$ cat src/rtl/mem_arb_pkg.sv
// mem_arb_pkg: shared FSM state encoding and constants for the memory port arbiter
package mem_arb_pkg;

    typedef enum logic [1:0] {
        IDLE  = 2'd0,
        FETCH = 2'd1,
        DATA  = 2'd2
    } state_t;

    localparam logic [31:0] NOP_INSTR = 32'h0000_0013;

endpackage

$ cat src/rtl/mem_arb_watchdog.sv
// mem_arb_watchdog: counts stalled bus cycles and flags expiry on the MAX_WAIT-th one
module mem_arb_watchdog #(
    parameter int MAX_WAIT = 15
) (
    input  logic clk,
    input  logic rst_n,
    input  logic i_clear,
    input  logic i_count,
    output logic o_expired
);

    localparam int CW = $clog2(MAX_WAIT + 1);

    logic [CW-1:0] r_cnt;

    always_ff @(posedge clk or negedge rst_n) begin
        if (!rst_n) r_cnt <= '0;
        else        r_cnt <= i_clear ? '0 : i_count ? r_cnt + 1'b1 : r_cnt;
    end

    assign o_expired = i_count & (r_cnt == CW'(MAX_WAIT - 1));

endmodule

$ cat src/rtl/mem_port_arbiter.sv
// mem_port_arbiter: shares one memory bus between instruction fetch and load/store;
// define MEM_TIMEOUT_EN to add the ack watchdog with sticky bus_err.
module mem_port_arbiter
    import mem_arb_pkg::*;
#(
    parameter int ADDR_W   = 32,
    parameter int DATA_W   = 32,
    parameter int MAX_WAIT = 15
) (
    input  logic                clk,
    input  logic                rst_n,
    input  logic                if_req,
    input  logic [ADDR_W-1:0]   if_addr,
    input  logic                dm_req,
    input  logic                dm_we,
    input  logic [ADDR_W-1:0]   dm_addr,
    input  logic [DATA_W-1:0]   dm_wdata,
    input  logic [DATA_W/8-1:0] dm_be,
    output logic                instruction_ready,
    output logic [DATA_W-1:0]   instr_rdata,
    output logic                data_ready,
    output logic [DATA_W-1:0]   dm_rdata,
    output logic                bus_req,
    output logic                bus_we,
    output logic [ADDR_W-1:0]   bus_addr,
    output logic [DATA_W-1:0]   bus_wdata,
    output logic [DATA_W/8-1:0] bus_be,
    input  logic                bus_ack,
    input  logic [DATA_W-1:0]   bus_rdata,
    output logic                bus_err
);

    state_t                r_state, w_next;
    logic                  r_instr_ready, r_data_ready, r_we;
    logic [ADDR_W-1:0]     r_addr;
    logic [DATA_W-1:0]     r_wdata, r_instr_rdata, r_dm_rdata;
    logic [DATA_W/8-1:0]   r_be;
    logic                  w_if_elig, w_dm_elig, w_done, w_timeout;
    logic                  w_grant_if, w_grant_dm;

    // A requester is stale while its ready pulse is high
    assign w_if_elig = if_req & ~r_instr_ready;
    assign w_dm_elig = dm_req & ~r_data_ready;
    assign w_done    = bus_ack | w_timeout;

    always_comb begin
        w_next     = r_state;
        w_grant_if = 1'b0;
        w_grant_dm = 1'b0;
        case (r_state)
            IDLE: begin
                w_grant_dm = w_dm_elig;
                w_grant_if = w_if_elig & ~w_dm_elig;
            end
            FETCH:   w_grant_dm = bus_ack & w_dm_elig;
            DATA:    w_grant_if = bus_ack & w_if_elig;
            default: ;
        endcase
        if (w_grant_dm)                    w_next = DATA;
        else if (w_grant_if)               w_next = FETCH;
        else if (r_state != IDLE && w_done) w_next = IDLE;
    end

    always_ff @(posedge clk or negedge rst_n) begin
        if (!rst_n) begin
            r_state       <= IDLE;
            r_instr_ready <= 1'b0;
            r_data_ready  <= 1'b0;
            r_instr_rdata <= '0;
            r_dm_rdata    <= '0;
            r_we          <= 1'b0;
            r_addr        <= '0;
            r_wdata       <= '0;
            r_be          <= '0;
        end else begin
            r_state       <= w_next;
            r_instr_ready <= (r_state == FETCH) & w_done;
            r_data_ready  <= (r_state == DATA) & w_done;
            if (r_state == FETCH && w_done)
                r_instr_rdata <= bus_ack ? bus_rdata : DATA_W'(NOP_INSTR);
            if (r_state == DATA && w_done && !r_we)
                r_dm_rdata <= bus_ack ? bus_rdata : '0;
            if (w_grant_dm) begin
                r_we    <= dm_we;
                r_addr  <= dm_addr;
                r_wdata <= dm_we ? dm_wdata : '0;
                r_be    <= dm_we ? dm_be : '1;
            end else if (w_grant_if) begin
                r_we    <= 1'b0;
                r_addr  <= if_addr;
                r_wdata <= '0;
                r_be    <= '1;
            end
        end
    end

    assign instruction_ready = r_instr_ready;
    assign data_ready        = r_data_ready;
    assign instr_rdata       = r_instr_rdata;
    assign dm_rdata          = r_dm_rdata;
    assign bus_req           = (r_state != IDLE);
    assign bus_we            = r_we;
    assign bus_addr          = r_addr;
    assign bus_wdata         = r_wdata;
    assign bus_be            = r_be;

`ifdef MEM_TIMEOUT_EN
    logic r_err;

    mem_arb_watchdog #(.MAX_WAIT(MAX_WAIT)) u_watchdog (
        .clk       (clk),
        .rst_n     (rst_n),
        .i_clear   (w_grant_if | w_grant_dm),
        .i_count   (bus_req & ~bus_ack),
        .o_expired (w_timeout)
    );

    always_ff @(posedge clk or negedge rst_n) begin
        if (!rst_n) r_err <= 1'b0;
        else        r_err <= r_err | w_timeout;
    end

    assign bus_err = r_err;
`else
    assign w_timeout = 1'b0;
    assign bus_err   = 1'b0;
`endif

endmodule

$ cat config.mk
export PLATFORM = asap7
export DESIGN_NAME = mem_port_arbiter
export DESIGN_NICKNAME = d
export VERILOG_FILES = /design/src/rtl/mem_arb_pkg.sv /design/src/rtl/mem_arb_watchdog.sv /design/src/rtl/mem_port_arbiter.sv
export SDC_FILE = /design/constraint.sdc
export NUM_CORES = 1
export LEC_CHECK = 0
export ABC_AREA = 1
export BUFFER_PORTS_ARGS = -buffer_cell BUFx3_ASAP7_75t_R
export CAP_MARGIN = 20
export CORE_MARGIN = 1.5
export CORE_UTILIZATION = 53
export CORNER = TC
export CTS_BUF_LIST = BUFx4_ASAP7_75t_R
export DETAILED_ROUTE_END_ITERATION = 6
export MAX_ROUTING_LAYER = M5
export PLACE_DENSITY = 0.83
export SETUP_SLACK_MARGIN = 40.0
export SLEW_MARGIN = 15
export SYNTH_ARGS = -nofsm -noshare
export SYNTH_HDL_FRONTEND = slang
export SYNTH_HIERARCHICAL = 1
export SYNTH_MINIMUM_KEEP_SIZE = 0
export SYNTH_SLANG_ARGS = --single-unit
$ cat constraint.sdc
# times in ps, capacitances in fF
create_clock -name clk -period 370 [get_ports clk]
set_input_delay 0 -clock clk [delete_from_list [all_inputs] [get_ports clk]]
set_output_delay 0 -clock clk [all_outputs]
set_load 1 [all_outputs]
**After elaboration in Yosys (flattened, before gate mapping)**

Cells that the tools add are included.

- Flip-flop bits (word level): 137
- Input port bits: 138

- Reductions and logical operators: 9
- Muxes and demuxes: 17
- Eq/ne operators: 2
- Bitwise operators: 10

Operator list:

| kind | count |
|---|---|
| 32-bit 2-to-1 mux | 7 |
| 4-bit 2-to-1 mux | 3 |
| 1-bit bitwise AND | 7 |
| 2-bit 2-to-1 mux | 3 |
| 1-bit logical AND | 4 |
| 1-bit case mux with 2 select lines | 2 |
| 2-bit nonzero test | 2 |
| 1-bit NOT | 3 |
| 3-bit nonzero test | 1 |
| 2-bit by 1-bit == test with 1-bit output, second input constant | 1 |
| 2-bit == test, second input constant | 1 |
| 2-bit logical NOT | 1 |
| 1-bit 2-to-1 mux | 2 |
| 1-bit logical NOT | 1 |

**Logic depth before layout (Yosys ltp)**

Gate-level depths: netlist of the first run.

- Depth after elaboration: 7
- Gate-level depth with buffers: 9
- Gate-level depth less buffers: 7

**Worst setup path before layout of the first run**

OpenSTA, ideal clock, no wires.

- Path type: register -> register
- Start: register r_state[1]
- End: register r_addr[13] (netlist: bus_addr[13])
- Slack: 100.4 ps
- Setup time: 23.0 ps
- Data arrival time: 246.6 ps
- Required time: 347.0 ps
- Cell stages (with the launch flop): 9
- Cell sequence: DFFASRHQNx1 -> INVx3 -> NAND2x2 -> NOR2x2 -> INVx1 -> AOI21x1 -> BUFx3 -> OAI21x1 -> NAND2x1

- Cells in the longest elaborated chain, start to end: 3
- Elaborated cells on any way between the ends: 7
- Classes of those cells: eq/ne (2); mux (3); reduce/logical (2)

Ends and longest elaborated chain:

| element | RTL line | source |
|---|---|---|
| from (decl) | mem_port_arbiter.sv:33 | `state_t r_state, w_next;` |
| from (signal assigned) | mem_port_arbiter.sv:76 | `r_state <= w_next;` |
| 2-bit by 1-bit == test with 1-bit output (tied with other cells) | mem_port_arbiter.sv:50 | `case (r_state)` |
| 1-bit case mux with 2 select lines | mem_port_arbiter.sv:50 |  |
| 32-bit 2-to-1 mux / 2-bit nonzero test (equally long branches) | - |  |
| to (signal assigned) | mem_port_arbiter.sv:85 | `r_addr <= dm_addr;` |
| to (signal assigned) | mem_port_arbiter.sv:90 | `r_addr <= if_addr;` |
| to (decl) | mem_port_arbiter.sv:35 | `logic [ADDR_W-1:0] r_addr;` |

Parallel ways exist; a longest one is shown, timed or not.
A chain may end at the register's enable or synchronous reset.

**Worst setup path in the final report of the first run**

- Start: register r_state[0]
- End: register r_wdata[8] (netlist: bus_wdata[8])

- Cells in the longest elaborated chain, start to end: 3
- Elaborated cells on any way between the ends: 7
- Classes of those cells: eq/ne (2); mux (3); reduce/logical (2)

Ends and longest elaborated chain:

| element | RTL line | source |
|---|---|---|
| 2-bit by 1-bit == test with 1-bit output (tied with other cells) | mem_port_arbiter.sv:50 |  |
| 1-bit case mux with 2 select lines | mem_port_arbiter.sv:50 |  |
| 32-bit 2-to-1 mux / 2-bit nonzero test (equally long branches) | - |  |
| to (signal assigned) | mem_port_arbiter.sv:86 | `r_wdata <= dm_we ? dm_wdata : '0;` |
| to (decl) | mem_port_arbiter.sv:36 | `logic [DATA_W-1:0] r_wdata, r_instr_rdata, r_dm_rdata;` |

Parallel ways exist; a longest one is shown, timed or not.

==> results of run 1 <==
==> routing by layer <==
layer	GRT usage, %	part of all wire, %	vias up
M1	-	-	4068
M2	28.2	24	6047
M3	29.6	52	1543
M4	5.61	16	279
M5	5.46	7.8	0
M6	-	0	0
M7	-	0	-
==> logic make-up after synthesis <==
logic type	after synthesis	share of synthesized area, %
compound gates	203	20.6
other cells	2	0.0828
buf+inv	260	12.7
flops	137	49.2
simple gates	181	17.5
==> sequential cells by signal, indices dropped and copies added, names as in the netlist <==
register / flops
bus_addr: 32
bus_be: 4
bus_wdata: 32
bus_we: 1
data_ready: 1
dm_rdata: 32
instr_rdata: 32
instruction_ready: 1
r_state: 2
==> cells in the mapped netlist <==
master	n
INVx1	204
NOR2x2	2
NOR2x1	8
BUFx3	12
TIEHIx1	1
INVx2	1
NAND2x2	3
TIELOx1	1
AO21x1	66
NAND2x1	38
NAND3x1	32
BUFx4f	4
DFFASRHQNx1	137
AOI21x1	6
OAI21x1	131
BUFx6f	1
BUFx2	37
AND3x1	65
OR3x1	32
INVx3	1
AND2x2	1
==> path summary, 6_finish.rpt <==
| path | start | end | slack (ps) | depth (start not counted) |
|---|---|---|---|---|
| worst max-delay path | r_state[0]$_DFFE_PN0P_ | bus_wdata[8]$_DFFE_PN0P_ | 39 | 7 |
| worst min-delay path | dm_addr[13] | bus_addr[13]$_DFFE_PN0P_ | 0.07 | 8 |
| worst max register to register | r_state[0]$_DFFE_PN0P_ | bus_wdata[8]$_DFFE_PN0P_ | 39 | 7 |
| worst min register to register | bus_wdata[24]$_DFFE_PN0P_ | bus_wdata[24]$_DFFE_PN0P_ | 56 | 1 |
| max in group asynchronous | rst_n | instr_rdata[8]$_DFFE_PN0P_ | 254 | 6 |
| min in group asynchronous | rst_n | bus_addr[15]$_DFFE_PN0P_ | 15 | 6 |
==> timing repair <==
| item | 4_1_cts | 5_1_grt |
|---|---|---|
| setup endpoints to repair | 0 | 32 |
| hold buffers | 259 | 234 |
| endpoints found under the hold margin | 183 | 96 |
| setup buffers | 0 | 2 |
| resized for setup | 0 | 0 |
==> critical path: stages (launching register included) <==
cell and delay, ps:
DFFASRHQNx1 82, INVx1 29, AOI21x1 22, NAND2x2 40
BUFx24 51, OR3x1 39, BUFx2 23, OAI21x1 10
==> layout make-up <==
cell class | instances | area, um^2 | area share [%]
multi-input combinational | 384 | 40.2 | 22.8
clock inverter | 14 | 1.62 | 0.919
timing repair buffer | 787 | 62.4 | 35.5
inverter | 206 | 9.05 | 5.14
sequential | 137 | 51.9 | 29.5
tap | 102 | 2.97 | 1.69
tie | 138 | 6.04 | 3.43
clock buffer | 18 | 1.84 | 1.04
==> through the flow <==
stage	total power (uW)	hold WS [ps]	std cells	instance area, um^2	setup slack, ps
finish	2490	0.0731	1786	176	39.2
global route	2540	-2.02	1786	176	36.7
global placement	1980	21.9	1259	137	56.0
detailed placement	1990	22.9	1259	137	47.9
floorplan	1560	-21.2	919	112	100
CTS	2340	-50.8	1550	159	42.8
==> layout by cell type, fill, tap and decap left out, drive strengths merged, types with 32 or more instances in the layout <==
cell type and n:
AO21 66, TIEHI 137, NAND3 32, INV 218, NAND2 41, DFFASRHQN 137
OAI21 131, OR3 32, BUF 805, AND3 65
==> where the power goes <==
group | total (uW) | internal (uW) | switching [uW]
Sequential | 791 | 689 | 102
Combinational | 1400 | 637 | 767
Clock | 293 | 105 | 188
Total | 2490 | 1430 | 1060
==> metrics.txt, run 1 <==
outcome complete, but fails checks; failing checks DRC; total number of vias around 12,000; YS warnings 32; Final Max Slew Viols 0; Initial Utilization around 54%; core area ~190 um^2; drt first pass iters 7; Worst slew margin approximately 22%; clk buf depth 2; Die Area between 200 and 300 um^2; Final Skew 6.22 ps; Post-DP HPWL approximately 2 mm; vias in the first global route between 9,000 and 10,000; unrepaired setup endpoints after global routing yes; # clock sinks roughly 140; Worst-Margin Slew around 250 ps; Netlist Area Pre-Place between 100 and 150 um^2; Yosys top cell area share about half; CP max FO 47; Max-Cap Viols 0; clock latency on the worst-skew pair ~77 ps; Core Util, Final between 90% and 100%; setup violators final 0; worst hold path type primary input to flop; startpoint types flop; post-route antenna net violation count 0; Synth cell types 21; 1st-iter DRT viols 275; Fin. Hold Viols 0; Area growth syn-to-layout 66.7%; Worst Path Arrival approximately 390 ps; num rows 51; Seq/Total Area, Yosys between 40% and 50%; DIE WIDTH approximately 17 um; first-pass GRT wire length about 5.3 mm; IO Count approximately 280; GRT Total Usage between 15 and 20%; ant diodes 0; M3 wire length roughly 2.3 mm; post-detailed-routing wire length 4.48 mm; M2 Routed Length 1.08 mm; root buf cell BUFx4; fillers roughly 570; syn_area_per_cell 0.135 um^2; FMAX between 3 and 4 GHz; routability congestion estimate between 0.6 and 0.7; Congestion Overflow GR 0; final critical-path required period approximately 330 ps; M4 WL about 710 um; Crit Path Category flop to flop; Synth area leaders DFFASRHQNx1, OAI21x1, INVx1; Vias/cell 6.68; fin crit share 89.4%; FF+latch count, synth approximately 140; Final #Nets about 1,800; fraction of layout cells with a size suffix above 1 about half; CTS H-tree lvls 4; maximum vdd ir drop 5.97 mV; Yosys top cell by area DFFASRHQNx1; cts bufs inserted 17; # DRC 1; height of the die roughly 17 um; Setup TNS 0 ps; IO Port Bufs between 200 and 300; Synth Instances 783; PwrDens roughly 14,000 nW/um^2; Lkg Pwr 0.137 uW; DR WL/cell 2.51 um; CP endpoint kind flop; TritonCTS clock tree built; required time worst endpoint roughly 430 ps; CTS clk-pin slew, worst paths approximately 30 ps; largest net degree at the start of global routing 64
Note: power is estimated with default switching activity, not from simulation.
==> run 2: changes to the inputs <==
- CORE_UTILIZATION: 53 -> 48
- PLACE_DENSITY: 0.83 -> 0.8
- clock period: 370 -> 290 ps (I/O delays scaled with it)
==> metrics.txt, run 2 (synthesis gave the netlist of run 1 again) <==
routability congestion estimate 0.593 (was 0.602); Max-Cap Viols 0 (unchanged); Initial Utilization 49.0% (was 54.4%); Crit Path Category flop to flop (unchanged); post-detailed-routing wire length 4.06 mm (was 4.48 mm); Die Area 318 um^2 (was 293 um^2); cts bufs inserted 17 (unchanged); Slowest cell on crit path DFFASRHQNx1 (unchanged); unrepaired setup endpoints after global routing yes (unchanged); # DRC 0 (was 1); M3 wire length 2.19 mm (was 2.34 mm); max incr delay on CP 69 ps (was 82 ps); outcome finished, final reports clean (was complete, but fails checks); first-pass GRT wire length 5.01 mm (was 5.27 mm); Congestion Overflow GR 0 (unchanged); num rows 54 (was 51); dpl cell area 138 um^2 (was 137 um^2); height of the die 17.8 um (was 17.1 um); startpoint types flop (unchanged); CP endpoint kind flop (unchanged); post-route antenna net violation count 0 (unchanged); hold path start dm_addr[4] (was dm_addr[13]); worst hold path type primary input to flop (unchanged); GRT Total Usage 15.9% (was 18.3%); FF-to-FF Start r_state[0]$_DFFE_PN0P_ (unchanged); commonest non-fill, non-tap cells in the layout BUFx2, BUFx3, INVx1 (unchanged); IO Count 275 (unchanged); pre-CTS setup slack 7.40 ps (was 47.9 ps); Fin. Hold Viols 0 (unchanged); most common cell after layout, fill and taps aside BUFx2 (unchanged); CP max FO 12 (was 47); fin crit share 92.4% (was 89.4%); Post-DP HPWL 2.02 mm (was 2.00 mm); Final Skew 4.32 ps (was 6.22 ps); Setup TNS 0 ps (unchanged); IO Port Bufs 273 (unchanged); CTS H-tree lvls 4 (unchanged); total number of vias 11,594 (was 11,937); M2 Routed Length 1.09 mm (was 1.08 mm); M4 WL 517 um (was 713 um); 1st-iter DRT viols 260 (was 275); setup violators final 0 (unchanged); core area 216 um^2 (was 194 um^2); required time worst endpoint 348 ps (was 426 ps); Final Non-Filler Cells 1,807 (was 1,786); drt first pass iters 4 (was 7); Lkg Pwr 0.142 uW (was 0.137 uW); CP startpoint r_state[0]$_DFFE_PN0P_ (unchanged); CTS clk-pin slew, worst paths 27 ps (was 30 ps); vias in the first global route 9,516 (was 9,472); most used cell along the critical path BUFx6f; PnR worst setup slack 22.1 ps (was 39.2 ps); Final #Nets 1,824 (was 1,809); Worst Path Arrival 326 ps (was 387 ps); DR WL/cell 2.25 um (was 2.51 um); TritonCTS clock tree built (unchanged); largest net degree at the start of global routing 66 (was 64); Final Instance Area 181 um^2 (was 176 um^2); Worst slew margin 31.4% (was 22.2%); critical path cell sequence BUFx6f -> NAND2x2 -> NOR2x2 -> OAI21x1 -> BUFx6f -> BUFx12f -> NAND3x1 -> NAND2x1 (was INVx1 -> AOI21x1 -> NAND2x2 -> BUFx24 -> OR3x1 -> BUFx2 -> OAI21x1); root buf cell BUFx4 (unchanged); Area growth syn-to-layout 71.5% (was 66.7%); fraction of layout cells with a size suffix above 1 50.0% (was 49.1%); Worst-Margin Slew 219 ps (was 249 ps); clk buf depth 2 (unchanged); ant diodes 0 (unchanged); DIE WIDTH 17.8 um (was 17.1 um); maximum vdd ir drop 7.65 mV (was 5.97 mV); clock latency on the worst-skew pair 75 ps (was 77 ps); final critical-path required period 268 ps (was 331 ps); Vias/cell 6.42 (was 6.68); Worst path top cell family by delay buffers and inverters (unchanged); PwrDens 17,900 nW/um^2 (was 14,100 nW/um^2); combined buffer and inverter count along the critical path 3 (unchanged); placed cells 1,274 (was 1,259); Final Max Slew Viols 0 (unchanged); # clock sinks 137 (unchanged); FMAX 3.73 GHz (was 3.02 GHz)
run 2: cell count changes in the layout (fill, tap and decap cells not counted), sizes merged:
cell     change
INV          -2
CKINVDC      +2
BUF         +15
run 2: area by class of cell:
type	count	area, um^2
Inverter	206	9.07
Clock inverter	14	2.20
Sequential cell	137	51.9
Tap cell	108	3.15
Fill cell	774	34.6
Multi-Input combinational cell	384	40.9
Clock buffer	18	1.84
Tie cell	138	6.04
Timing Repair Buffer	802	66.1
run 2: through the flow:
step | power (uW) | hold slack, ps | utilization, %
3_3_place_gp | 2570 | 18.1 | 64.0
4_1_cts | 3080 | -52.9 | 75.9
6_report | 3240 | 0.0342 | 84.0
5_1_grt | 3340 | 0.124 | 84.0
3_5_place_dp | 2590 | 18.1 | 64.0
2_1_floorplan | 2010 | -21.2 | -
run 2: tightest hold or removal path, cell delays in order:
cell,delay [ps]
BUFx2,15
BUFx3,16
BUFx2,17
INVx1,6
BUFx2,17
OAI21x1,9
OAI21x1,7
NAND2x1,7
run 2: final timing paths:
kind / endpoint / slack [ps] / cells after the start
hold reg to reg: bus_wdata[16]$_DFFE_PN0P_ / 56 / 1
max in group asynchronous: bus_wdata[12]$_DFFE_PN0P_ / 214 / 6
setup / recovery: bus_addr[19]$_DFFE_PN0P_ / 22 / 8
setup reg to reg: bus_addr[19]$_DFFE_PN0P_ / 22 / 8
hold / removal: bus_addr[4]$_DFFE_PN0P_ / 0.03 / 8
min in group asynchronous: instr_rdata[11]$_DFFE_PN0P_ / 8 / 6
run 2: per-layer routing:
metal,share of wire (%),GRT usage [%]
M7,0,-
M6,0,-
M5,6.5,4.68
M4,13,4.27
M3,54,25.2
M2,27,25.5
run 2: power breakdown:
part	internal (uW)	switching [uW]
clock network	140	248
logic	886	974
registers	879	118
run 2: timing repair:
action	CTS	global route
hold buffers	265	220
gates cloned	3	2
setup endpoints to repair	98	103
hold endpoints to repair	180	75
setup buffers	8	3
resized for setup	20	15
pin swaps	4	8
==> run 3: changes to the inputs <==
- CORE_MARGIN: 1.5 -> default
- CORE_UTILIZATION: 48 -> 55
- PLACE_DENSITY: 0.8 -> 0.86
- clock period: 290 -> 320 ps (I/O delays scaled with it)
==> metrics.txt, run 3 (synthesis gave the netlist of run 1 again) <==
worst hold slack 0.819 ps (was 0.0342 ps); Area growth syn-to-layout 66.1% (was 71.5%); maximum vdd ir drop 7.33 mV (was 7.65 mV); Worst slew margin 31.4% (about the same); Initial Utilization 55.5% (was 49.0%); ant diodes 0 (unchanged); required time worst endpoint 376 ps (was 348 ps); post-route antenna net violation count 0 (unchanged); internal power 1640 uW (was 1900 uW); CP max FO 35 (was 12); worst hold path type primary input to flop (unchanged); cts bufs inserted 17 (unchanged); Switch Pwr 1210 uW (was 1340 uW); Die Area 252 um^2 (was 318 um^2); max incr delay on CP 69 ps (about the same); Slowest cell on crit path DFFASRHQNx1 (unchanged); root buf cell BUFx4 (unchanged); # clock sinks 137 (unchanged); sequential share of power 32.1% (was 30.7%); Final #Nets 1,800 (was 1,824); Vias/cell 6.69 (was 6.42); commonest non-fill, non-tap cells in the layout BUFx2, BUFx3, INVx1 (unchanged); Max-Cap Viols 0 (unchanged); 1st-iter DRT viols 356 (was 260); Clock power frac 11.5% (was 11.9%); combined buffer and inverter count along the critical path 3 (unchanged); Worst-Margin Slew 220 ps (was 219 ps); core area 190 um^2 (was 216 um^2); switching power share of the total 42.5% (was 41.3%); Worst Path Arrival 347 ps (was 326 ps); # DRC 0 (unchanged); first-pass GRT wire length 5.01 mm (about the same); Congestion Overflow GR 0 (unchanged); unrepaired setup endpoints after global routing yes (unchanged); total number of vias 11,885 (was 11,594); largest net degree at the start of global routing 60 (was 66); clk buf depth 2 (unchanged); top sig layer M5 (unchanged); num rows 51 (was 54); M4 WL 601 um (was 517 um); height of the die 15.9 um (was 17.8 um); final critical-path required period 291 ps (was 268 ps); post-detailed-routing wire length 4.32 mm (was 4.06 mm); fraction of layout cells with a size suffix above 1 49.0% (was 50.0%); Lkg Pwr 0.136 uW (was 0.142 uW); Fin. Hold Viols 0 (unchanged); critical path cell sequence BUFx3 -> INVx2 -> AOI21x1 -> NAND2x2 -> BUFx6f -> OAI21x1 -> OAI21x1 -> NAND2x1 (was BUFx6f -> NAND2x2 -> NOR2x2 -> OAI21x1 -> BUFx6f -> BUFx12f -> NAND3x1 -> NAND2x1); drt first pass iters 4 (unchanged); DIE WIDTH 15.9 um (was 17.8 um); PwrDens 16,200 nW/um^2 (was 17,900 nW/um^2); GRT Total Usage 20.6% (was 15.9%); CTS H-tree lvls 4 (unchanged); FMAX 3.43 GHz (was 3.73 GHz); routability congestion estimate 0.615 (was 0.593); fin crit share 91.0% (was 92.4%); Comb pwr share 56.4% (was 57.3%); Final Skew 5.68 ps (was 4.32 ps); Final Max Slew Viols 0 (unchanged); startpoint types flop (unchanged); CP endpoint kind flop (unchanged); outcome finished, final reports clean (unchanged); Worst path top cell family by delay buffers and inverters (unchanged); Post-DP HPWL 1.88 mm (was 2.02 mm); TritonCTS clock tree built (unchanged); CTS clk-pin slew, worst paths 29 ps (was 27 ps); Crit Path Category flop to flop (unchanged); IO Count 275 (unchanged); Setup TNS 0 ps (unchanged); clock latency on the worst-skew pair 76 ps (was 75 ps); IO Port Bufs 273 (unchanged); M2 Routed Length 1.02 mm (was 1.09 mm); DR WL/cell 2.43 um (was 2.25 um); vias in the first global route 9,850 (was 9,516); M3 wire length 2.37 mm (was 2.19 mm); most common cell after layout, fill and taps aside BUFx2 (unchanged); setup violators final 0 (unchanged); most used cell along the critical path OAI21x1 (was BUFx6f)
-- run 3: final timing paths --
check | from | end | slack, ps | depth (start not counted)
worst min-delay path | if_addr[18] | bus_addr[18]$_DFFE_PN0P_ | 0.8 | 8
worst min register to register | bus_wdata[5]$_DFFE_PN0P_ | bus_wdata[5]$_DFFE_PN0P_ | 56 | 1
min in group asynchronous | rst_n | dm_rdata[10]$_DFFE_PN0P_ | 5 | 6
worst max-delay path | r_state[0]$_DFFE_PN0P_ | bus_addr[2]$_DFFE_PN0P_ | 29 | 8
worst max register to register | r_state[0]$_DFFE_PN0P_ | bus_addr[2]$_DFFE_PN0P_ | 29 | 8
max in group asynchronous | rst_n | dm_rdata[21]$_DFFE_PN0P_ | 253 | 7
-- run 3: layer usage --
| metal | up-vias | GRT usage [%] |
|---|---|---|
| M7 | - | - |
| M6 | 0 | - |
| M5 | 0 | 6.01 |
| M4 | 294 | 5.47 |
| M3 | 1466 | 33.9 |
| M2 | 6075 | 31.8 |
| M1 | 4050 | - |
-- run 3: power by group through the flow --
stage               combinational [uW]  sequential, uW  clock, uW
floorplan                          906             898          0
global placement                  1360             911          0
detailed placement                1380             916          0
CTS                               1460             897        319
global route                      1650             921        341
finish                            1610             914        329
-- run 3: what timing repair did --
action | 4_1_cts | 5_1_grt
setup buffers | 3 | 2
pin swaps | 0 | 1
setup endpoints to repair | 74 | 68
cloned | 0 | 1
endpoints found under the hold margin | 197 | 81
hold buffers | 260 | 217
-- run 3: cell type report --
type | instances | area (um^2)
Fill cell | 539 | 14.8
Multi-Input combinational cell | 384 | 40.3
Clock buffer | 17 | 1.74
Sequential cell | 137 | 51.9
Timing Repair Buffer | 778 | 62.0
Clock inverter | 15 | 1.46
Tap cell | 102 | 2.97
Inverter | 206 | 9.07
Tie cell | 138 | 6.04
-- run 3: worst reg2reg max path: cells and delay by family, from the launching register on --
family / cells / stage delay [ps]
buf+inv: 3 / 75
simple gates: 2 / 36
compound gates: 3 / 92
flops: 1 / 69
-- run 3: stage by stage --
stage | total power [uW] | instance area, um^2 | utilization, % | instances | setup WS [ps]
2_1_floorplan | 1800 | 112 | - | 919 | 50.4
3_3_place_gp | 2270 | 137 | 71.7 | 1262 | 31.2
3_5_place_dp | 2290 | 137 | 71.7 | 1262 | 21.9
4_1_cts | 2670 | 159 | 83.6 | 1557 | 43.3
5_1_grt | 2910 | 176 | 92.2 | 1777 | 29.0
6_report | 2850 | 176 | 92.2 | 1777 | 28.8
